**config.mk**
```make
export PLATFORM = ihp-sg13g2
export DESIGN_NAME = layer5_maxpool_writer
export DESIGN_NICKNAME = d
export VERILOG_FILES = /design/src/rtl/layer5_pool_pkg.sv /design/src/rtl/layer5_maxpool_writer_lane_max2.sv /design/src/rtl/layer5_maxpool_writer.sv
export VERILOG_INCLUDE_DIRS = /design/src /design/src/rtl
export SDC_FILE = /design/constraint.sdc
export NUM_CORES = 1
export LEC_CHECK = 0
export BUFFER_PORTS_ARGS = -buffer_cell sg13g2_buf_2
export CORE_MARGIN = 24
export CORE_UTILIZATION = 35
export DETAILED_ROUTE_END_ITERATION = 7
export GPL_ROUTABILITY_DRIVEN = 0
export GPL_TIMING_DRIVEN = 0
export PLACE_DENSITY_LB_ADDON = 0.2
export SETUP_SLACK_MARGIN = 0.2
export SLEW_MARGIN = 20
export SYNTH_ARGS = -nofsm -noshare
export SYNTH_HDL_FRONTEND = slang
export SYNTH_SLANG_ARGS = --single-unit
```
**constraint.sdc**
```tcl
create_clock -name clk -period 2.8 [get_ports clk]
set_clock_uncertainty 0.1 [all_clocks]
set_input_delay 0.56 -clock clk [delete_from_list [all_inputs] [get_ports clk]]
set_output_delay 0.56 -clock clk [all_outputs]
set_load 0.01 [all_outputs]
```
**src/rtl/def.svh**
```systemverilog
// Shared network dimensions for the layer5/layer6 datapath.
// Included by the pool package and the pool writer.
`ifndef DEF_SVH
`define DEF_SVH
`define LAYER6_WIDTH 10
`define LAYER6_WEIGHT_INPUT_LENGTH 32
`endif

```
**src/rtl/layer5_pool_pkg.sv**
```systemverilog
// Layer5 max-pool types: FSM state enum and signed lane-max helper.
// No ports; imported by lane_max2 and layer5_maxpool_writer.
`include "def.svh"

package layer5_pool_pkg;

  typedef enum logic [1:0] {
    S_IDLE,
    S_RUN,
    S_DONE
  } state_t;

  localparam int MAXW = 64;
  localparam int FMAP_DEF = `LAYER6_WIDTH;
  localparam int DATA_W_DEF = `LAYER6_WEIGHT_INPUT_LENGTH;

  // Lanes are sign-extended to MAXW before the call,
  // so one function serves any lane width up to MAXW.
  // Returns 1 when a is the maximum of the pair.
  function automatic logic lane_max(
    input logic signed [MAXW-1:0] a,
    input logic signed [MAXW-1:0] b
  );
    return a >= b;
  endfunction

endpackage

```
**src/rtl/layer5_maxpool_writer_lane_max2.sv**
```systemverilog
// Combinational per-lane signed max of two packed pixels.
// Ports: a, b (DATA_W packed pixels in), y (per-lane max out).
module lane_max2
  import layer5_pool_pkg::*;
#(
  parameter int DATA_W = 32,
  parameter int LANE_W = 16
) (
  input  logic [DATA_W-1:0] a,
  input  logic [DATA_W-1:0] b,
  output logic [DATA_W-1:0] y
);

  localparam int NL = DATA_W / LANE_W;

  for (genvar i = 0; i < NL; i++) begin : g_lane
    logic [LANE_W-1:0] al;
    logic [LANE_W-1:0] bl;
    logic signed [MAXW-1:0] ax;
    logic signed [MAXW-1:0] bx;

    assign al = a[i*LANE_W +: LANE_W];
    assign bl = b[i*LANE_W +: LANE_W];
    assign ax = MAXW'($signed(al));
    assign bx = MAXW'($signed(bl));
    assign y[i*LANE_W +: LANE_W] =
      lane_max(ax, bx) ? al : bl;
  end

endmodule

```
**src/rtl/layer5_maxpool_writer.sv**
```systemverilog
// 2x2 max-pool of a raster pixel stream, one registered write per window.
// Ports: clk, rst (async low), start, in_valid/in_data, busy, save_*, frame_done.
`include "def.svh"

module layer5_maxpool_writer
  import layer5_pool_pkg::*;
#(
  parameter int DATA_W = `LAYER6_WEIGHT_INPUT_LENGTH,
  parameter int LANE_W = 16,
  parameter int FMAP = `LAYER6_WIDTH
) (
  input  logic              clk,
  input  logic              rst,
  input  logic              start,
  input  logic              in_valid,
  input  logic [DATA_W-1:0] in_data,
  output logic              busy,
  output logic              save_enable,
  output logic [15:0]       save_row_addr,
  output logic [15:0]       save_col_addr,
  output logic [DATA_W-1:0] layer5_result_store_data_in,
  output logic              frame_done
);

  localparam int HALF = FMAP / 2;
  localparam int AW = (HALF > 1) ? $clog2(HALF) : 1;

  state_t state;
  state_t state_nx;

  logic [15:0]       r;
  logic [15:0]       c;
  logic [DATA_W-1:0] hold;
  logic [DATA_W-1:0] lb [HALF];
  logic [DATA_W-1:0] m2;
  logic [DATA_W-1:0] m3;
  logic [AW-1:0]     lb_idx;
  logic              consume;
  logic              c_end;
  logic              last_px;

  assign lb_idx  = AW'(c >> 1);
  assign consume = (state == S_RUN) && in_valid;
  assign c_end   = (c == 16'(FMAP - 1));
  assign last_px = c_end && (r == 16'(FMAP - 1));

  lane_max2 #(
    .DATA_W(DATA_W),
    .LANE_W(LANE_W)
  ) u_max_a (
    .a(hold),
    .b(in_data),
    .y(m2)
  );

  lane_max2 #(
    .DATA_W(DATA_W),
    .LANE_W(LANE_W)
  ) u_max_b (
    .a(m2),
    .b(lb[lb_idx]),
    .y(m3)
  );

  always_ff @(posedge clk or negedge rst) begin
    if (!rst) begin
      state <= S_IDLE;
    end else begin
      state <= state_nx;
    end
  end

  // The final write is registered on the consuming edge,
  // so entering DONE on that same edge aligns frame_done with it.
  always_comb begin
    state_nx = state;
    unique case (state)
      S_IDLE: if (start) state_nx = S_RUN;
      S_RUN:  if (consume && last_px) state_nx = S_DONE;
      S_DONE: state_nx = S_IDLE;
      default: state_nx = S_IDLE;
    endcase
  end

  assign busy       = (state != S_IDLE);
  assign frame_done = (state == S_DONE);

  always_ff @(posedge clk or negedge rst) begin
    if (!rst) begin
      r    <= '0;
      c    <= '0;
      hold <= '0;
      for (int i = 0; i < HALF; i++) lb[i] <= '0;
      save_enable                 <= 1'b0;
      save_row_addr               <= '0;
      save_col_addr               <= '0;
      layer5_result_store_data_in <= '0;
    end else begin
      save_enable                 <= 1'b0;
      save_row_addr               <= '0;
      save_col_addr               <= '0;
      layer5_result_store_data_in <= '0;
      if (state == S_IDLE && start) begin
        r <= '0;
        c <= '0;
      end else if (consume) begin
        if (c_end) begin
          c <= '0;
          r <= last_px ? '0 : r + 16'd1;
        end else begin
          c <= c + 16'd1;
        end
        unique case (1'b1)
          !c[0]: hold <= in_data;
          c[0] && !r[0]: lb[lb_idx] <= m2;
          c[0] && r[0]: begin
            save_enable                 <= 1'b1;
            save_row_addr               <= {1'b0, r[15:1]};
            save_col_addr               <= {1'b0, c[15:1]};
            layer5_result_store_data_in <= m3;
          end
          default: ;
        endcase
      end
    end
  end

endmodule

```
**ihp-sg13g2_excerpts/config.mk**
```make
# Some lines of ihp-sg13g2/config.mk
# A value set with ?= is a default, which the design's own settings replace.
export DONT_USE_CELLS += \
sg13g2_lgcp_1 \
sg13g2_sighold \
sg13g2_slgcp_1 \
sg13g2_dfrbp_2
export MIN_ROUTING_LAYER    ?= Metal2
export MAX_ROUTING_LAYER    ?= Metal5
```
**ihp-sg13g2_excerpts/tech.lef**
```lef
# Some lines of ihp-sg13g2/lef/sg13g2_tech.lef
LAYER Metal1
  TYPE ROUTING ;
  DIRECTION HORIZONTAL ;
  PITCH 0.42 ;
  WIDTH 0.16 ;
END Metal1
LAYER Metal2
  TYPE ROUTING ;
  DIRECTION VERTICAL ;
  PITCH 0.48 ;
  WIDTH 0.20 ;
END Metal2
LAYER Metal3
  TYPE ROUTING ;
  DIRECTION HORIZONTAL ;
  PITCH 0.42 ;
  WIDTH 0.20 ;
END Metal3
LAYER Metal4
  TYPE ROUTING ;
  DIRECTION VERTICAL ;
  PITCH 0.48 ;
  WIDTH 0.20 ;
END Metal4
LAYER Metal5
  TYPE ROUTING ;
  DIRECTION HORIZONTAL ;
  PITCH 0.42 ;
  WIDTH 0.20 ;
END Metal5
# Some lines of ihp-sg13g2/lef/sg13g2_stdcell.lef
SITE CoreSite
  CLASS CORE ;
  SIZE 0.48 BY 3.78 ;
END CoreSite
```
**ihp-sg13g2_excerpts/setRC.tcl**
```tcl
# Some lines of ihp-sg13g2/setRC.tcl
# kohm/um and pF/um, for estimates until the routed wires are extracted.
set_layer_rc -layer Metal2 -resistance 2.53519E-03 -capacitance 1.69121E-04
set_layer_rc -layer Metal3 -resistance 1.54329E-03 -capacitance 1.82832E-04
set_layer_rc -layer Metal4 -resistance 6.31424E-04 -capacitance 1.66454E-04
set_layer_rc -layer Metal5 -resistance 6.84051E-04 -capacitance 8.57431E-05
set_wire_rc -signal -resistance 2.07259E-03 -capacitance 1.73072E-04
set_wire_rc -clock -resistance 2.48603E-03 -capacitance 1.44812E-04
```
**ihp-sg13g2_excerpts/cells.lib**
```liberty
/* An excerpt, not the whole library; the values are those that the flow read. It holds, for a
   selection of cell families, the type with the most total area after synthesis (run 1). It also
   covers part of the worst setup path after synthesis (run 1). Some of that path's arcs have their
   delay table, with only the index points near the path's slews and loads. Where several tables fit
   an arc's edges, the slowest sets its delay; tables that set no delay on this path are left out.
   Other cells, attributes and tables are omitted. */
/* ihp-sg13g2/lib/sg13g2_stdcell_typ_1p20V_25C.lib */
library (sg13g2_stdcell_typ_1p20V_25C) {
  delay_model : table_lookup;
  capacitive_load_unit (1,pf);
  leakage_power_unit : "1pW";
  time_unit : "1ns";
  voltage_unit : "1V";
  nom_temperature : 25;
  nom_voltage : 1.2;
  operating_conditions (sg13g2_stdcell_typ_1p20V_25C) {
    process : 1;
    temperature : 25;
    voltage : 1.2;
  }
  lu_table_template (TIMING_DELAY_7x7ds1) {
    variable_1 : input_net_transition;
    variable_2 : total_output_net_capacitance;
  }
  cell (sg13g2_a21oi_2) {
    area : 14.5152;
    pin (Y) {
      direction : "output";
      function : "!((A1*A2)+B1)";
      timing () {
        related_pin : "A2";
        timing_sense : negative_unate;
        timing_type : combinational;
        cell_fall (TIMING_DELAY_7x7ds1) {
          index_1 ("0.0186, 0.0966");
          index_2 ("0.001, 0.0468, 0.078");
          values ( \
            "0.0407251, 0.137925, 0.202065", \
            "0.0687005, 0.175312, 0.239961" \
          );
        }
      }
    }
    pin (A1) {
      direction : "input";
      capacitance : 0.00581304;
      rise_capacitance : 0.00575811;
      fall_capacitance : 0.00586796;
    }
    pin (A2) {
      direction : "input";
      capacitance : 0.00608028;
      rise_capacitance : 0.00617136;
      fall_capacitance : 0.0059892;
    }
    pin (B1) {
      direction : "input";
      capacitance : 0.00564011;
      rise_capacitance : 0.00578165;
      fall_capacitance : 0.00549856;
    }
  }
  cell (sg13g2_buf_1) {
    area : 7.2576;
    cell_leakage_power : 110.317;
    pin (X) {
      direction : "output";
      function : "A";
    }
    pin (A) {
      direction : "input";
      capacitance : 0.00226339;
      rise_capacitance : 0.00229273;
      fall_capacitance : 0.00223405;
    }
  }
  cell (sg13g2_buf_8) {
    area : 23.5872;
    pin (X) {
      direction : "output";
      function : "A";
      timing () {
        related_pin : "A";
        timing_sense : positive_unate;
        timing_type : combinational;
        cell_rise (TIMING_DELAY_7x7ds1) {
          index_1 ("0.0966, 0.174, 0.3294");
          index_2 ("0.001, 0.1872");
          values ( \
            "0.0936785, 0.167695", \
            "0.118276, 0.194256", \
            "0.153844, 0.234287" \
          );
        }
      }
    }
    pin (A) {
      direction : "input";
      capacitance : 0.00856578;
      rise_capacitance : 0.00870885;
      fall_capacitance : 0.00842272;
    }
  }
  cell (sg13g2_dfrbpq_1) {
    area : 48.9888;
    cell_leakage_power : 510.516;
    pin (Q) {
      direction : "output";
      function : "IQ";
    }
    pin (CLK) {
      direction : "input";
      capacitance : 0.00276968;
      rise_capacitance : 0.00296935;
      fall_capacitance : 0.00253673;
    }
    pin (D) {
      direction : "input";
      capacitance : 0.00141962;
      rise_capacitance : 0.00140953;
      fall_capacitance : 0.00142972;
    }
    pin (RESET_B) {
      direction : "input";
      capacitance : 0.00508666;
      rise_capacitance : 0.00509659;
      fall_capacitance : 0.00507838;
    }
    ff (IQ,IQN) {
      clear : "RESET_B'";
      clocked_on : "CLK";
      next_state : "D";
    }
  }
  cell (sg13g2_mux2_1) {
    area : 18.144;
    cell_leakage_power : 246.339;
    pin (X) {
      direction : "output";
      function : "(!S*A0)+(S*A1)";
    }
    pin (A0) {
      direction : "input";
      capacitance : 0.00278055;
      rise_capacitance : 0.00282301;
      fall_capacitance : 0.00273808;
    }
    pin (A1) {
      direction : "input";
      capacitance : 0.00288461;
      rise_capacitance : 0.0029269;
      fall_capacitance : 0.00284232;
    }
    pin (S) {
      direction : "input";
      capacitance : 0.00505031;
      rise_capacitance : 0.00509659;
      fall_capacitance : 0.00500403;
    }
  }
  cell (sg13g2_nand2_1) {
    area : 7.2576;
    cell_leakage_power : 81.2456;
    pin (Y) {
      direction : "output";
      function : "!(A*B)";
    }
    pin (A) {
      direction : "input";
      capacitance : 0.00288593;
      rise_capacitance : 0.00292764;
      fall_capacitance : 0.00284422;
    }
    pin (B) {
      direction : "input";
      capacitance : 0.00297812;
      rise_capacitance : 0.00309603;
      fall_capacitance : 0.0028602;
    }
  }
  cell (sg13g2_nand4_1) {
    area : 10.8864;
    pin (Y) {
      direction : "output";
      function : "!(A*B*C*D)";
      timing () {
        related_pin : "C";
        timing_sense : negative_unate;
        timing_type : combinational;
        cell_fall (TIMING_DELAY_7x7ds1) {
          index_1 ("0.0186, 0.0966, 0.174");
          index_2 ("0.001, 0.0234, 0.039");
          values ( \
            "0.0791897, 0.257114, 0.379621", \
            "0.10484, 0.287102, 0.410026", \
            "0.122763, 0.31317, 0.436788" \
          );
        }
      }
    }
    pin (A) {
      direction : "input";
      capacitance : 0.00287103;
      rise_capacitance : 0.00290247;
      fall_capacitance : 0.00283958;
    }
    pin (B) {
      direction : "input";
      capacitance : 0.00301034;
      rise_capacitance : 0.00310698;
      fall_capacitance : 0.00291369;
    }
    pin (C) {
      direction : "input";
      capacitance : 0.00302907;
      rise_capacitance : 0.00313842;
      fall_capacitance : 0.00291972;
    }
    pin (D) {
      direction : "input";
      capacitance : 0.00299934;
      rise_capacitance : 0.00312127;
      fall_capacitance : 0.00287742;
    }
  }
  cell (sg13g2_nor3_2) {
    area : 16.3296;
    pin (Y) {
      direction : "output";
      function : "!(A+B+C)";
      timing () {
        related_pin : "C";
        timing_sense : negative_unate;
        timing_type : combinational;
        cell_rise (TIMING_DELAY_7x7ds1) {
          index_1 ("0.0186, 0.0966");
          index_2 ("0.001, 0.0468, 0.078");
          values ( \
            "0.0462979, 0.253526, 0.390759", \
            "0.0695274, 0.282839, 0.420789" \
          );
        }
      }
    }
    pin (A) {
      direction : "input";
      capacitance : 0.00575969;
      rise_capacitance : 0.00569391;
      fall_capacitance : 0.00582547;
    }
    pin (B) {
      direction : "input";
      capacitance : 0.0057518;
      rise_capacitance : 0.00575015;
      fall_capacitance : 0.00575344;
    }
    pin (C) {
      direction : "input";
      capacitance : 0.00557185;
      rise_capacitance : 0.00574315;
      fall_capacitance : 0.00540054;
    }
  }
  cell (sg13g2_o21ai_1) {
    area : 9.072;
    cell_leakage_power : 126.64;
    pin (Y) {
      direction : "output";
      function : "!((A1+A2)*B1)";
      timing () {
        related_pin : "A2";
        timing_sense : negative_unate;
        timing_type : combinational;
        cell_rise (TIMING_DELAY_7x7ds1) {
          index_1 ("0.0186, 0.0966");
          index_2 ("0.001, 0.0234, 0.039");
          values ( \
            "0.0584838, 0.216364, 0.323736", \
            "0.0878974, 0.251992, 0.359716" \
          );
        }
      }
    }
    pin (A1) {
      direction : "input";
      capacitance : 0.00337155;
      rise_capacitance : 0.00346418;
      fall_capacitance : 0.00327892;
    }
    pin (A2) {
      direction : "input";
      capacitance : 0.0033406;
      rise_capacitance : 0.00352754;
      fall_capacitance : 0.00315366;
    }
    pin (B1) {
      direction : "input";
      capacitance : 0.00320963;
      rise_capacitance : 0.00329962;
      fall_capacitance : 0.00311964;
    }
  }
  cell (sg13g2_or3_1) {
    area : 12.7008;
    pin (X) {
      direction : "output";
      function : "(A+B+C)";
      timing () {
        related_pin : "A";
        timing_sense : positive_unate;
        timing_type : combinational;
        cell_rise (TIMING_DELAY_7x7ds1) {
          index_1 ("0.0186, 0.0966");
          index_2 ("0.001, 0.0234");
          values ( \
            "0.0645564, 0.132197", \
            "0.105442, 0.173477" \
          );
        }
      }
    }
    pin (A) {
      direction : "input";
      capacitance : 0.00259423;
      rise_capacitance : 0.00260481;
      fall_capacitance : 0.00258366;
    }
    pin (B) {
      direction : "input";
      capacitance : 0.00252763;
      rise_capacitance : 0.00256438;
      fall_capacitance : 0.00249088;
    }
    pin (C) {
      direction : "input";
      capacitance : 0.00240308;
      rise_capacitance : 0.00249939;
      fall_capacitance : 0.00230678;
    }
  }
  cell (sg13g2_xor2_1) {
    area : 14.5152;
    pin (X) {
      direction : "output";
      function : "(A^B)";
      timing () {
        related_pin : "B";
        timing_sense : positive_unate;
        timing_type : combinational;
        when : "!A";
        cell_fall (TIMING_DELAY_7x7ds1) {
          index_1 ("0.0186, 0.0966");
          index_2 ("0.001, 0.0234");
          values ( \
            "0.0809645, 0.141876", \
            "0.112178, 0.174534" \
          );
        }
      }
    }
    pin (A) {
      direction : "input";
      capacitance : 0.00574527;
      rise_capacitance : 0.00581365;
      fall_capacitance : 0.00567688;
    }
    pin (B) {
      direction : "input";
      capacitance : 0.00513561;
      rise_capacitance : 0.00521677;
      fall_capacitance : 0.00505445;
    }
  }
}
```
# Word level (Yosys, flattened, before mapping)
# Index checks and enable logic that the tools add are counted.
# totals
regBits,291
output_inout_bits,67
elab_cells,78
# op_classes
n_addsub,2
magnitude_cmp,6
n_eq_ne,6
muxes,32
bitwise_logic,3
n_reduce_logical,16
# ops
op,count
$mux W16,13
$mux W32,6
$bwmux W160,1
$bmux W32 S3,1
$demux W32 S3,1
$ge A16 B16 Y1,4
$mux W15,4
$add A16 B1 Y16 const B,2
$eq A16 B4 Y1 const B,2
$logic_and A1 B1 Y1,7
$reduce_and A3 Y1,2
$reduce_bool A2 Y1,3
$ge A4 B4 Y1 const B,1
$lt A4 B1 Y1 const B,1
$mux W2,2
$not A3 Y4,1
$pmux W2 S2,1
$reduce_and A2 Y1,2
$mux W1,3
$eq A2 B1 Y1 const B,1
$eq A2 B2 Y1 const B,1
$logic_not A2 Y1,1
$ne A2 B1 Y1 const B,1
$ne A2 B2 Y1 const B,1
2 further kinds,3

# Logic depth before layout (Yosys ltp)
# Gate-level depths: netlist (run 1).
# logic_depth
word_depth,9
ltp_mapped,17
mapped_depth_nobuf,11

# Cells and area by module
# Synthesis (run 1) repeated with hierarchy kept, for this count alone.
# unflattened
cells_unflattened,1481
area_unflattened_um2,28108.8
# by_module_without_submodules
mod,instances,cells_each,area_each_um2,seq_area_each_um2
layer5_maxpool_writer,1,903,22322.4,14157.8
lane_max2,2,289,2893.2,0.0

# Worst setup path after synthesis (run 1)
# OpenSTA, ideal clock, no wires.
# synth_timing
kind,input port to flip-flop
start,input in_data[13]
end,register layer5_result_store_data_in[0]
setup_time_ps,132
t_arrival_ps,2339
path_slack_ps,229
stages,15
path_cell_list,buf_16 > xor2_1 > nor3_2 > a22oi_1 > o21ai_1 > buf_8 > a21oi_2 > a221oi_1 > buf_4 > xnor2_1 > nand4_1 > nor4_2 > buf_8 > or3_1 > nand4_1
# synth_via
elab_chain_len,7
# synth_lines
element,line,text
from (decl),layer5_maxpool_writer.sv:16,"input logic [DATA_W-1:0] in_data,"
$ge A16 B16 Y1,layer5_pool_pkg.sv:24,return a >= b;
$mux W16 (*),layer5_maxpool_writer_lane_max2.sv:27,"lane_max(ax, bx) ? al : bl;"
$ge A16 B16 Y1,layer5_pool_pkg.sv:24,
$mux W16 (*),layer5_maxpool_writer_lane_max2.sv:27,
$mux W32 (*),layer5_maxpool_writer.sv:113,unique case (1'b1)
$mux W32 (*),layer5_maxpool_writer.sv:106,end else if (consume) begin
$mux W32 (*),layer5_maxpool_writer.sv:103,if (state == S_IDLE && start) begin
to (signal assigned),layer5_maxpool_writer.sv:120,layer5_result_store_data_in <= m3;
to (decl),layer5_maxpool_writer.sv:21,"output logic [DATA_W-1:0] layer5_result_store_data_in,"
# Every way passes the cells marked *; elsewhere a longest branch is shown, timed or not.
# A chain may end at the register's enable or synchronous reset.

# Worst setup path in the final report (run 1)
# Ends and elaborated chain as after synthesis.

# Cells and area after synthesis (run 1), for the excerpt's cell types
# synth_cells_by_type
cell_type,count,total_area_um2
dfrbpq_1,289,14157.8
o21ai_1,243,2204.5
nand2_1,245,1778.1
mux2_1,64,1161.2
buf_1,111,805.6
nand4_1,64,696.7
xor2_1,18,261.3
buf_8,11,259.5
or3_1,15,190.5
nor3_2,2,32.7
a21oi_2,1,14.5
other types (30),659,6644.1
total,1722,28206.4

# Slew, load and delay along the worst setup path after synthesis (run 1)
# OpenSTA, ideal clock, no wires.
# synth_launch
kind,input port to flip-flop
port_arrival_ns,0.5600
# synth_arcs
cell_type,pins,edge_in_out,in_slew_ns,load_pF,cell_delay_ns
buf_16,A->X,fall->fall,0.0000,0.0211,0.0578
xor2_1,B->X,fall->fall,0.0193,0.0054,0.0932
nor3_2,C->Y,fall->rise,0.0568,0.0144,0.1193
a22oi_1,A1->Y,rise->fall,0.1295,0.0060,0.1100
o21ai_1,A2->Y,fall->rise,0.0786,0.0113,0.1559
buf_8,A->X,rise->rise,0.1511,0.0320,0.1235
a21oi_2,A2->Y,rise->fall,0.0353,0.0030,0.0509
a221oi_1,A2->Y,fall->rise,0.0314,0.0039,0.1491
buf_4,A->X,rise->rise,0.1180,0.0247,0.1406
xnor2_1,B->Y,rise->rise,0.0454,0.0031,0.0856
nand4_1,C->Y,rise->fall,0.0605,0.0054,0.1280
nor4_2,D->Y,fall->rise,0.0993,0.0261,0.2404
buf_8,A->X,rise->rise,0.2793,0.0284,0.1540
or3_1,A->X,rise->rise,0.0394,0.0031,0.0819
nand4_1,D->Y,rise->fall,0.0260,0.0014,0.0888
# synth_capture
t_arrival_ns,2.3392
required_time_ns,2.5684
path_slack_ns,0.2292

==> results of run 1 <==
what timing repair did:
item | 4_1_cts | 5_1_grt
pin swaps | 37 | 56
endpoints found under the setup margin | 121 | 76
gates resized for setup | 137 | 106
setup buffers | 35 | 49
hold endpoints to repair | 0 | 0
power by group through the flow:
stage,Combinational [mW],Clock (mW),Sequential (mW)
2_1_floorplan,3.30,0,7.55
3_3_place_gp,4.56,0,7.70
3_5_place_dp,4.93,0,7.65
4_1_cts,5.49,3.92,7.61
5_1_grt,6.66,4.07,7.70
6_report,6.17,3.90,7.62
metal layers:
| layer | GRT usage [%] | vias up | part of all wire (%) |
|---|---|---|---|
| Metal3 | 14.49 | 437 | 46 |
| Metal5 | 0.06149 | - | 0.34 |
| Metal1 | - | 6966 | - |
| Metal4 | 0.2903 | 12 | 4.5 |
| Metal2 | 19.94 | 6763 | 49 |
per-stage QoR:
step	worst slack, ps	power, mW	area, µm²	instances
finish	75.23	17.69	34640	2091
global placement	-1790	12.26	28990	1808
detailed placement	-950.5	12.58	30060	1956
floorplan	229.2	10.85	28220	1723
global route	1.068	18.43	34640	2091
CTS	192.3	17.03	33300	2042
worst paths after layout:
kind	start	slack, ps	endpoint	cells past startpoint
min reg2reg	lb[130]$_DFFE_PN0P_	180	lb[130]$_DFFE_PN0P_	2
min in group asynchronous	rst	820	lb[16]$_DFFE_PN0P_	3
max reg2reg	hold[5]$_DFFE_PN0P_	190	layer5_result_store_data_in[0]$_DFF_PN0_	19
min	lb[130]$_DFFE_PN0P_	180	lb[130]$_DFFE_PN0P_	2
max in group asynchronous	rst	1210	lb[45]$_DFFE_PN0P_	5
max	in_data[13]	80	layer5_result_store_data_in[0]$_DFF_PN0_	21
critical path: cells and delay by family:
family	cells	cell delay (ps)
AOI/OAI and AO/OA	4	660
xor gates and xnor gates	1	100
buffers and inverters	10	860
and+or+nand+nor	6	540
cell type report:
| cell class | count | area [µm²] | area share, % |
|---|---|---|---|
| Sequential cell | 289 | 14160 | 40.89 |
| Multi-Input combinational cell | 1198 | 12220 | 35.29 |
| Timing Repair Buffer | 317 | 3464 | 10.00 |
| Clock buffer | 50 | 2268 | 6.548 |
| Buffer | 182 | 2210 | 6.380 |
| Inverter | 52 | 292.1 | 0.8434 |
| Tie cell | 2 | 14.52 | 0.04191 |
| Clock inverter | 1 | 5.443 | 0.01572 |
flip-flops by register name (all words and copies together) (netlist names):
name	cells
save_enable	1
r	16
hold	32
c	16
save_row_addr	15
layer5_result_store_data_in	32
state	2
lb	160
save_col_addr	15
kinds of logic after synthesis:
group	Yosys count
simple gates	701
compound gates	391
flops	289
buf+inv	234
mux	67
xor+xnor	39
other cells	1
cells in the final DEF, fill, tap and decap left out, drive strengths merged, types with 12 or more instances in the layout:
| cell type | n |
|---|---|
| a21o | 19 |
| a21oi | 54 |
| a221oi | 21 |
| a22oi | 54 |
| and2 | 57 |
| and3 | 24 |
| and4 | 21 |
| buf | 549 |
| dfrbpq | 289 |
| inv | 53 |
| mux2 | 64 |
| nand2 | 245 |
| nand2b | 26 |
| nand3 | 69 |
| nand3b | 19 |
| nand4 | 64 |
| nor2 | 81 |
| nor2b | 23 |
| nor3 | 20 |
| o21ai | 243 |
| or2 | 12 |
| or3 | 15 |
| or4 | 15 |
| xnor2 | 21 |
| xor2 | 18 |
==> summary.md, run 1 <==
| Metric | Value |
|---|---|
| Number of pins with negative max-slew slack in the final report | 0 |
| Top achievable clock speed | 367.0 MHz |
| Post-layout min period | 2725 ps |
| Critical-path maximum fanout | 8 |
| Compound-gate portion of the synthesized area | 13.59% |
| Tap Cells | 0 |
| Total I/O pin count | 103 |
| Final net count | 2124 |
| Synthesized area divided by synthesized cell count | 16.38 µm² |
| Launching element type of the critical path | input port |
| Final Cycle Share | 97.31% |
| Slowest Stage Delay on Critical Path | 240 ps |
| Net Switching | 5.003 mW |
| Number of cells produced by synthesis | 1722 |
| Routed wl Metal3 | 34730 µm |
| Fill count | 4816 |
| Classification of the worst setup path | input port to flop |
| Warnings from Yosys | 1 |
| Synthesis-stage register bit count | 289 |
| Initial antenna violation count | 1 |
| Metal4 layer wire length in the routed design | 3347 µm |
| Share of the synthesized netlist area taken by xor and xnor gates | 2.007% |
| Required time worst endpoint | 2800 ps |
| Max-slew headroom at the worst pin | 82.27% |
| Clock latency of the later-clocked register in the worst-skew pair | 270 ps |
| Final setup violating endpoints | 0 |
| Total Wirelength | 74730 µm |
| Maximum ir drop on the vdd rail | 13500 µV |
| Post-synthesis to final-layout area growth | 22.79% |
| Port Buffers | 85 |
| Clock power share | 22.0% |
| First drt pass iteration count | 4 |
| Post-DP HPWL | 57080 µm |
| Post-synth top area cell | sg13g2_dfrbpq_1 |
| Number of diodes added for antenna fixing | 0 |
| Number of DRC markers after the initial detailed-route iteration | 955 |
| Area share of the largest cell type after synthesis | 50.19% |
| Cell-internal power | 12.68 mW |
| Result of the run | finished clean |
| Multiplexer area fraction after synthesis | 4.522% |
| Unrepaired setup endpoints after global routing | true |
| Number of max-cap violations | 0 |
| Root cell of the clock tree | sg13g2_buf_16 |
| Number of vias in the routed layout | 14.18k |
| Worst hold slack | 180.0 ps |
| Worst endpoint data arrival time | 2720 ps |
| Share of power burned in combinational logic | 34.9% |
| Relative contribution of sequential cells to total power | 43.1% |
| Die boundary width | 331.9 µm |
| Via count of the first global-routing pass | 14.15k |
| Routed WL per cell | 35.74 µm |
| Number of clock sinks | 289 |
| Die Y | 331.9 µm |
| CP endpoint kind | flop |
| Number of buffers added by the clock tree synthesis step | 46 |
| Final Hold Fails | 0 |
| CTS tree | done |
| Mean number of vias per cell | 6.780 |
| Clock edge transition at the registers on the reported setup and hold paths | 30 ps |
| Std-Cell Core Area | 79350 µm² |
| Post-Route Setup TNS | 0 ps |
| DRC violations left | 0 |
| Leading post-synthesis cells by instance count | sg13g2_dfrbpq_1 (289), sg13g2_nand2_1 (245), sg13g2_o21ai_1 (243) |
| Number of max-fanout violations in the final report | 0 |
| Overflow after GRT | 0 |
| Fraction of layout cells with a size suffix above 1 | 15.97% |
| Utilization of the core after routing | 43.65% |
| Cells along the critical path | buf_16 > xor2_1 > nor3_2 > a22oi_1 > o21ai_1 > buf_8 > buf_16 > nand2_2 > buf_2 > buf_8 > nand3_1 > nand2_1 > buf_8 > buf_16 > a221oi_1 > o21ai_1 > buf_4 > buf_8 > buf_16 > nand4_1 > nand4_1 |
| Length of routed wiring on Metal2 | 36390 µm |
| Placement row count | 74 |
| Transition at the pin with the smallest max-transition slack | 444.7 ps |
| Most used flip-flop cell after synthesis | sg13g2_dfrbpq_1 |
| Crit path max-delay cell type | sg13g2_a221oi_1 |
| Htree depth | 3 |
| Most frequently used cell type in the post-synthesis netlist | sg13g2_dfrbpq_1 |
| Number of buffers inserted for hold repair after clock tree synthesis | 0 |
| Max clock buf depth | 3 |
| Synth area leaders | sg13g2_dfrbpq_1 (50%), sg13g2_o21ai_1 (7.8%), sg13g2_nand2_1 (6.3%) |
| Starting utilization of the core area | 35.55% |
| Total leakage power | 3025 nW |
| Switching share of total power | 28.28% |
| Number of different library cells in the post-synthesis netlist | 41 |
| Share of synthesized cell area in and, or, nand and nor gates | 22.49% |
| Main combinational cell family by area after synthesis | simple AND/OR/NAND/NOR gates |
| Post-synthesis instance area | 28210 µm² |
| Die Area | 110200 µm² |
| Global-route wire length before repair | 109100 µm |
| Power density normalized to cell area | 510.7 nW/µm² |
| Post-synthesis sequential area ratio | 50.19% |
| Number of nets still failing antenna checks after routing | 0 |
| Largest net degree at the start of global routing | 9 |
| Hold crit path type | flop to flop |
| Global-route usage over all layers | 8.566% |
(Power assumes the default switching activity.)
==> run 2: changes to the inputs <==
--- a/config.mk
+++ b/config.mk
@@ -7,7 +7,7 @@
 export NUM_CORES = 1
 export LEC_CHECK = 0
 export BUFFER_PORTS_ARGS = -buffer_cell sg13g2_buf_2
-export CORE_MARGIN = 24
+export CORE_MARGIN = 20
 export CORE_UTILIZATION = 35
 export DETAILED_ROUTE_END_ITERATION = 7
 export GPL_ROUTABILITY_DRIVEN = 0
==> run 2 against run 1 <==
Effect of this change:
- first-iteration DRC count shrank 19%
- register-to-register slack about the same
- critical path type unchanged
- utilization down 0.39 points
- total power is 0.81% lower
- worst hold slack worse by 2.6 ps
- final cell count is 0.62% lower
- critical path depth fell by 1
- design area is 0.89% lower
- clock power hardly changed
- critical endpoint unchanged
- sequential share of layout area rose by 0.36 points
==> summary.md, run 2 (synthesis gave the netlist of run 1 again) <==
| Metric | Value |
|---|---|
| Result of the run | finished clean |
| Mean number of vias per cell | 6.862 |
| Final cell count without fillers | 2078 |
| Number of diodes added for antenna fixing | 0 |
| Commonest cells after routing, fill and taps aside | sg13g2_dfrbpq_1 (288), sg13g2_buf_1 (246), sg13g2_o21ai_1 (243) |
| Routed wl Metal3 | 34500 µm |
| Number of vias in the routed layout | 14.26k |
| Die Area | 104900 µm² |
| Post-layout min period | 2701 ps |
| Register bank with the most flops | lb |
| DRC violations left | 0 |
| Via count of the first global-routing pass | 14.22k |
| Tap Cells | 0 |
| DP Cell Count | 1959 |
| Launching element type of the critical path | input port |
| Post-synthesis to final-layout area growth | 21.70% |
| Maximum ir drop on the vdd rail | 12080 µV |
| Clock edge transition at the registers on the reported setup and hold paths | 20 ps |
| Worst endpoint data arrival time | 2730 ps |
| Number of buffers added by the clock tree synthesis step | 46 |
| Final Hold Fails | 0 |
| Number of nets still failing antenna checks after routing | 0 |
| Max FFs per register | 160 |
| Placement Cell Area | 30080 µm² |
| Placement row count | 74 |
| CP endpoint kind | flop |
| Post-route total power | 17.54 mW |
| Routed WL per cell | 35.52 µm |
| Final net count | 2111 |
| Power density normalized to cell area | 511.1 nW/µm² |
| Slowest Stage Delay on Critical Path | 170 ps |
| Top achievable clock speed | 370.3 MHz |
| Metal4 layer wire length in the routed design | 3136 µm |
| Root cell of the clock tree | sg13g2_buf_16 |
| Crit path max-delay cell type | sg13g2_a21o_2 |
| Global-route usage over all layers | 8.998% |
| Most frequent cell on the critical path | sg13g2_buf_2 |
| Htree depth | 3 |
| Unrepaired setup endpoints after global routing | true |
| Top Registers | lb: 160 flops, hold: 32 flops, layer5_result_store_data_in: 32 flops |
| Total leakage power | 3056 nW |
| Required time worst endpoint | 2830 ps |
| Fraction of layout cells with a size suffix above 1 | 16.12% |
| First drt pass iteration count | 4 |
| Die Y | 323.9 µm |
| Hold crit path type | flop to flop |
| Die boundary width | 323.9 µm |
| Total I/O pin count | 103 |
| Final setup violating endpoints | 0 |
| Number of buffers inserted for hold repair after clock tree synthesis | 0 |
| Number of clock sinks | 289 |
| Clock latency of the later-clocked register in the worst-skew pair | 270 ps |
| Transition at the pin with the smallest max-transition slack | 406.4 ps |
| Length of routed wiring on Metal2 | 36160 µm |
| Post-route cell area | 34330 µm² |
| Critical-path maximum fanout | 8 |
| Post-DP HPWL | 56600 µm |
| Port Buffers | 85 |
| Number of max-cap violations | 0 |
| Worst slack at placement | -952.9 ps |
| Most common cell after layout, fill and taps aside | sg13g2_dfrbpq_1 |
| Max-slew headroom at the worst pin | 83.79% |
| Number of max-fanout violations in the final report | 0 |
| Initial antenna violation count | 0 |
| Cells along the critical path | buf_16 > xor2_1 > nor3_2 > a22oi_1 > o21ai_1 > buf_1 > buf_1 > and2_1 > buf_2 > nor2_2 > buf_2 > a21o_2 > xnor2_1 > nor4_2 > buf_2 > buf_2 > buf_8 > buf_16 > nand4_1 > nand4_1 |
| Number of DRC markers after the initial detailed-route iteration | 777 |
| Std-Cell Core Area | 79350 µm² |
| Largest net degree at the start of global routing | 9 |
| Global-route wire length before repair | 107900 µm |
| Utilization of the core after routing | 43.26% |
| Starting utilization of the core area | 35.55% |
| Classification of the worst setup path | input port to flop |
| Setup ws final | 99.22 ps |
| Total Wirelength | 73800 µm |
| Number of pins with negative max-slew slack in the final report | 0 |
| Final Cycle Share | 96.46% |
| CTS tree | done |
| Overflow after GRT | 0 |
| Max clock buf depth | 3 |
## run 2: cell type report
class                      instances  area, µm²
clock inverter                     1      5.443
inverter                          52      292.1
sequential                       289      14160
fill                            4741      45020
clock buffer                      50       2268
tie                                2      14.52
buffer                           182       2174
multi-input combinational       1198      12190
timing repair buffer             304       3224
## run 2: metal layers
metal,global-route usage (%),share of wire (%)
Metal2,21.09,49
Metal5,0,0.0081
Metal4,0.1753,4.2
Metal3,15.27,47
## run 2: worst paths after layout
| path | from | depth (start not counted) | endpoint | slack (ps) |
|---|---|---|---|---|
| min | lb[75]$_DFFE_PN0P_ | 2 | lb[75]$_DFFE_PN0P_ | 180 |
| max | in_data[14] | 20 | layer5_result_store_data_in[0]$_DFF_PN0_ | 100 |
| max reg2reg | hold[12]$_DFFE_PN0P_ | 19 | layer5_result_store_data_in[0]$_DFF_PN0_ | 200 |
| min reg2reg | lb[75]$_DFFE_PN0P_ | 2 | lb[75]$_DFFE_PN0P_ | 180 |
| min in group asynchronous | rst | 3 | layer5_result_store_data_in[7]$_DFF_PN0_ | 780 |
| max in group asynchronous | rst | 7 | lb[61]$_DFFE_PN0P_ | 800 |
## run 2: repair_timing
action | 4_1_cts | 5_1_grt
cloned | 0 | 0
endpoints found under the setup margin | 127 | 87
setup buffers | 34 | 34
gates resized for setup | 138 | 94
pin swaps | 33 | 71
## run 2: report_power, final
group          total, mW  internal [mW]  switching [mW]
Combinational       6.03           2.75            3.28
Sequential          7.62           7.24           0.380
Clock               3.90           2.60            1.30
## run 2: through the flow
stage                     hold slack [ps]  setup TNS [ps]
after global placement              170.4         -491310
after global routing                190.9          -16.75
after CTS                           182.5               0
after floorplan                     160.5               0
after detailed placement            174.8          -35250
final                               177.3               0
## run 2: critical path: cells and delay by family
kind / cells / cell delay (ps)
buffers and inverters: 9 / 850
AND/OR/NAND/NOR: 6 / 680
AO/OA/AOI/OAI: 3 / 420
XOR/XNOR: 2 / 220
==> run 3: changes to the inputs <==
--- a/config.mk
+++ b/config.mk
@@ -6,7 +6,7 @@
 export SDC_FILE = /design/constraint.sdc
 export NUM_CORES = 1
 export LEC_CHECK = 0
-export BUFFER_PORTS_ARGS = -buffer_cell sg13g2_buf_2
+export BUFFER_PORTS_ARGS = -buffer_cell sg13g2_buf_1
 export CORE_MARGIN = 20
 export CORE_UTILIZATION = 35
 export DETAILED_ROUTE_END_ITERATION = 7
==> run 3 against run 2 <==
Effect of this change:
- register-to-register slack about the same
- critical endpoint is now layer5_result_store_data_in[13]$_DFF_PN0_
- fmax rose by 1.2%
- sequential power barely moved
==> summary.md, run 3 (synthesis gave the netlist of run 1 again) <==
| Metric | Value |
|---|---|
| Switching share of total power | 28.36% |
| Crit path max-delay cell type | sg13g2_a221oi_1 |
| Final Cycle Share | 95.32% |
| Total leakage power | 3057 nW |
| Critical register-to-register path startpoint | c[2]$_DFFE_PN0P_ |
| Final Hold Fails | 0 |
| Placement row count | 74 |
| Number of clock sinks | 289 |
| Mean number of vias per cell | 6.821 |
| Htree depth | 3 |
| Endpoint of the lowest-slack register-to-register path | layer5_result_store_data_in[13]$_DFF_PN0_ |
| Total I/O pin count | 103 |
| CP endpoint kind | flop |
| Transition at the pin with the smallest max-transition slack | 396.2 ps |
| Root cell of the clock tree | sg13g2_buf_16 |
| Clock latency of the later-clocked register in the worst-skew pair | 270 ps |
| Die Area | 104900 µm² |
| Required time worst endpoint | 2800 ps |
| Reg2Reg Depth | 19 |
| Classification of the worst setup path | input port to flop |
| Overflow after GRT | 0 |
| Post-DP HPWL | 56580 µm |
| Total number of cells along the worst setup path | 19 |
| Power density normalized to cell area | 515.1 nW/µm² |
| Global-route usage over all layers | 9.077% |
| Metal4 track demand over resource in global routing | 0.3751% |
| Most heavily used metal layer in global routing | Metal2 |
| Number of diodes added for antenna fixing | 0 |
| Cells along the critical path | buf_4 > nand2b_1 > a22oi_1 > and4_1 > o21ai_1 > buf_4 > buf_1 > and3_1 > buf_4 > nor2_2 > o21ai_1 > a221oi_1 > nor4_2 > buf_2 > buf_8 > buf_16 > buf_16 > nand4_1 > nand4_1 |
| Share of power burned in combinational logic | 34.5% |
| Number of max-fanout violations in the final report | 0 |
| Max clock buf depth | 3 |
| Clock power share | 22.2% |
| Total Wirelength | 74350 µm |
| Top Registers | lb: 160 flops, hold: 32 flops, layer5_result_store_data_in: 32 flops |
| Number of buffers added by the clock tree synthesis step | 46 |
| Most common cell after layout, fill and taps aside | sg13g2_buf_1 |
| Metal2 track demand over resource in global routing | 21.19% |
| Hold crit path type | flop to flop |
| Most frequent cell on the critical path | sg13g2_buf_4 |
| Critical-path maximum fanout | 8 |
| Maximum ir drop on the vdd rail | 9182 µV |
| Register bank with the most flops | lb |
| Slowest Stage Delay on Critical Path | 270 ps |
| GRT Metal3 Usage | 15.31% |
| Number of max-cap violations | 0 |
| Top achievable clock speed | 374.7 MHz |
| Std-Cell Core Area | 79350 µm² |
| Routed WL per cell | 35.75 µm |
| Number of vias in the routed layout | 14.19k |
| Port Buffers | 85 |
| Worst endpoint data arrival time | 2670 ps |
| Combined buffer and inverter count along the critical path | 8 |
| Placement Cell Area | 29920 µm² |
| Initial antenna violation count | 0 |
| First drt pass iteration count | 5 |
| Worst reg-to-reg setup slack | 190 ps |
| DRC violations left | 0 |
| Setup ws final | 130.9 ps |
| Die boundary width | 323.9 µm |
| Number of pins with negative max-slew slack in the final report | 0 |
| CTS tree | done |
| Result of the run | finished clean |
| Via count of the first global-routing pass | 14.09k |
| Post-route cell area | 34140 µm² |
| Worst slack at placement | -920.6 ps |
| Unrepaired setup endpoints after global routing | true |
| Post-Route Setup TNS | 0 ps |
| Critical path endpoint | layer5_result_store_data_in[13]$_DFF_PN0_ |
| Tap Cells | 0 |
| Relative contribution of sequential cells to total power | 43.4% |
| Net Switching | 4.987 mW |
| Commonest cells after routing, fill and taps aside | sg13g2_buf_1 (336), sg13g2_dfrbpq_1 (288), sg13g2_o21ai_1 (243) |
| Starting utilization of the core area | 35.55% |
| Number of DRC markers after the initial detailed-route iteration | 871 |
| Clock edge transition at the registers on the reported setup and hold paths | 20 ps |
| Final setup violating endpoints | 0 |
| Gate family responsible for the most delay along the worst path | simple AND/OR/NAND/NOR gates |
| Final net count | 2113 |
| Launching element type of the critical path | input port |
| Post-synthesis to final-layout area growth | 21.01% |
| Max-slew headroom at the worst pin | 84.20% |
| Cell-internal power | 12.60 mW |
| Launch point of the critical path | in_data[5] |
| Largest net degree at the start of global routing | 9 |
| Die Y | 323.9 µm |
| Max FFs per register | 160 |
| Global-route wire length before repair | 108700 µm |
| Post-layout min period | 2669 ps |
| Number of nets still failing antenna checks after routing | 0 |
| Fraction of layout cells with a size suffix above 1 | 12.07% |
==> run 3: changes by cell type in the layout (fill, tap and decap cells not counted), moves of 3 or more <==
cell	previous run	this run
sg13g2_buf_1	246	336
sg13g2_buf_16	67	62
sg13g2_buf_2	146	51
sg13g2_buf_4	33	38
sg13g2_buf_8	44	51
sg13g2_nand2_1	240	237
sg13g2_nand2_2	5	8
==> run 3: per-layer routing <==
layer / wire length [µm] / vias to the layer above
Metal2: 36770 / 6853
Metal1: - / 6950
Metal4: 2742 / 11
Metal5: 56 / -
Metal3: 34790 / 374
==> run 3: timing repair <==
action	CTS	global route
pin swaps	37	67
setup buffers	40	31
gates resized for setup	151	87
endpoints found under the setup margin	126	56
hold buffers	0	0
==> run 3: stage by stage <==
step | hold slack [ps] | util, % | power [mW] | instances
2_1_floorplan | 160.5 | - | 10.85 | 1723
6_report | 180.4 | 43.02 | 17.59 | 2080
5_1_grt | 191.9 | 43.02 | 18.28 | 2080
3_3_place_gp | 170.2 | 36.34 | 12.34 | 1808
3_5_place_dp | 174.7 | 37.71 | 12.56 | 1958
4_1_cts | 181.4 | 41.94 | 17.03 | 2049
==> run 3: worst min-delay path: cells and delay by family, from the launching register on <==
family	cells	cell delay, ps
compound gates	1	40
simple gates	1	30
flops	1	170
==> run 3: area by class of cell <==
class                   count  area [µm²]
flip-flops and latches    289       14160
clock inverters             1       5.443
repair buffers            306        3108
fillers                  4788       45210
tie cells                   2       14.52
multi-input cells        1198       12190
plain buffers             182        2092
inverters                  52       295.7
clock buffers              50        2268
==> run 3: how the worst min path moves through the flow <==
stage,cells after the start,slack (ps),startpoint,endpoint
finish,2,180,lb[37]$_DFFE_PN0P_,lb[37]$_DFFE_PN0P_
global route,2,190,lb[154]$_DFFE_PN0P_,lb[154]$_DFFE_PN0P_
CTS,2,180,lb[147]$_DFFE_PN0P_,lb[147]$_DFFE_PN0P_
detailed placement,2,170,lb[147]$_DFFE_PN0P_,lb[147]$_DFFE_PN0P_
global placement,2,170,lb[9]$_DFFE_PN0P_,lb[9]$_DFFE_PN0P_
floorplan,1,160,state[1]$_DFFE_PN0P_,state[0]$_DFFE_PN0P_
==> run 3: power groups by stage <==
stage               clock network (mW)  logic (mW)  registers [mW]
floorplan                            0        3.30            7.55
global placement                     0        4.56            7.78
detailed placement                   0        4.91            7.65
CTS                               3.92        5.50            7.61
global route                      4.06        6.52            7.70
finish                            3.90        6.06            7.62
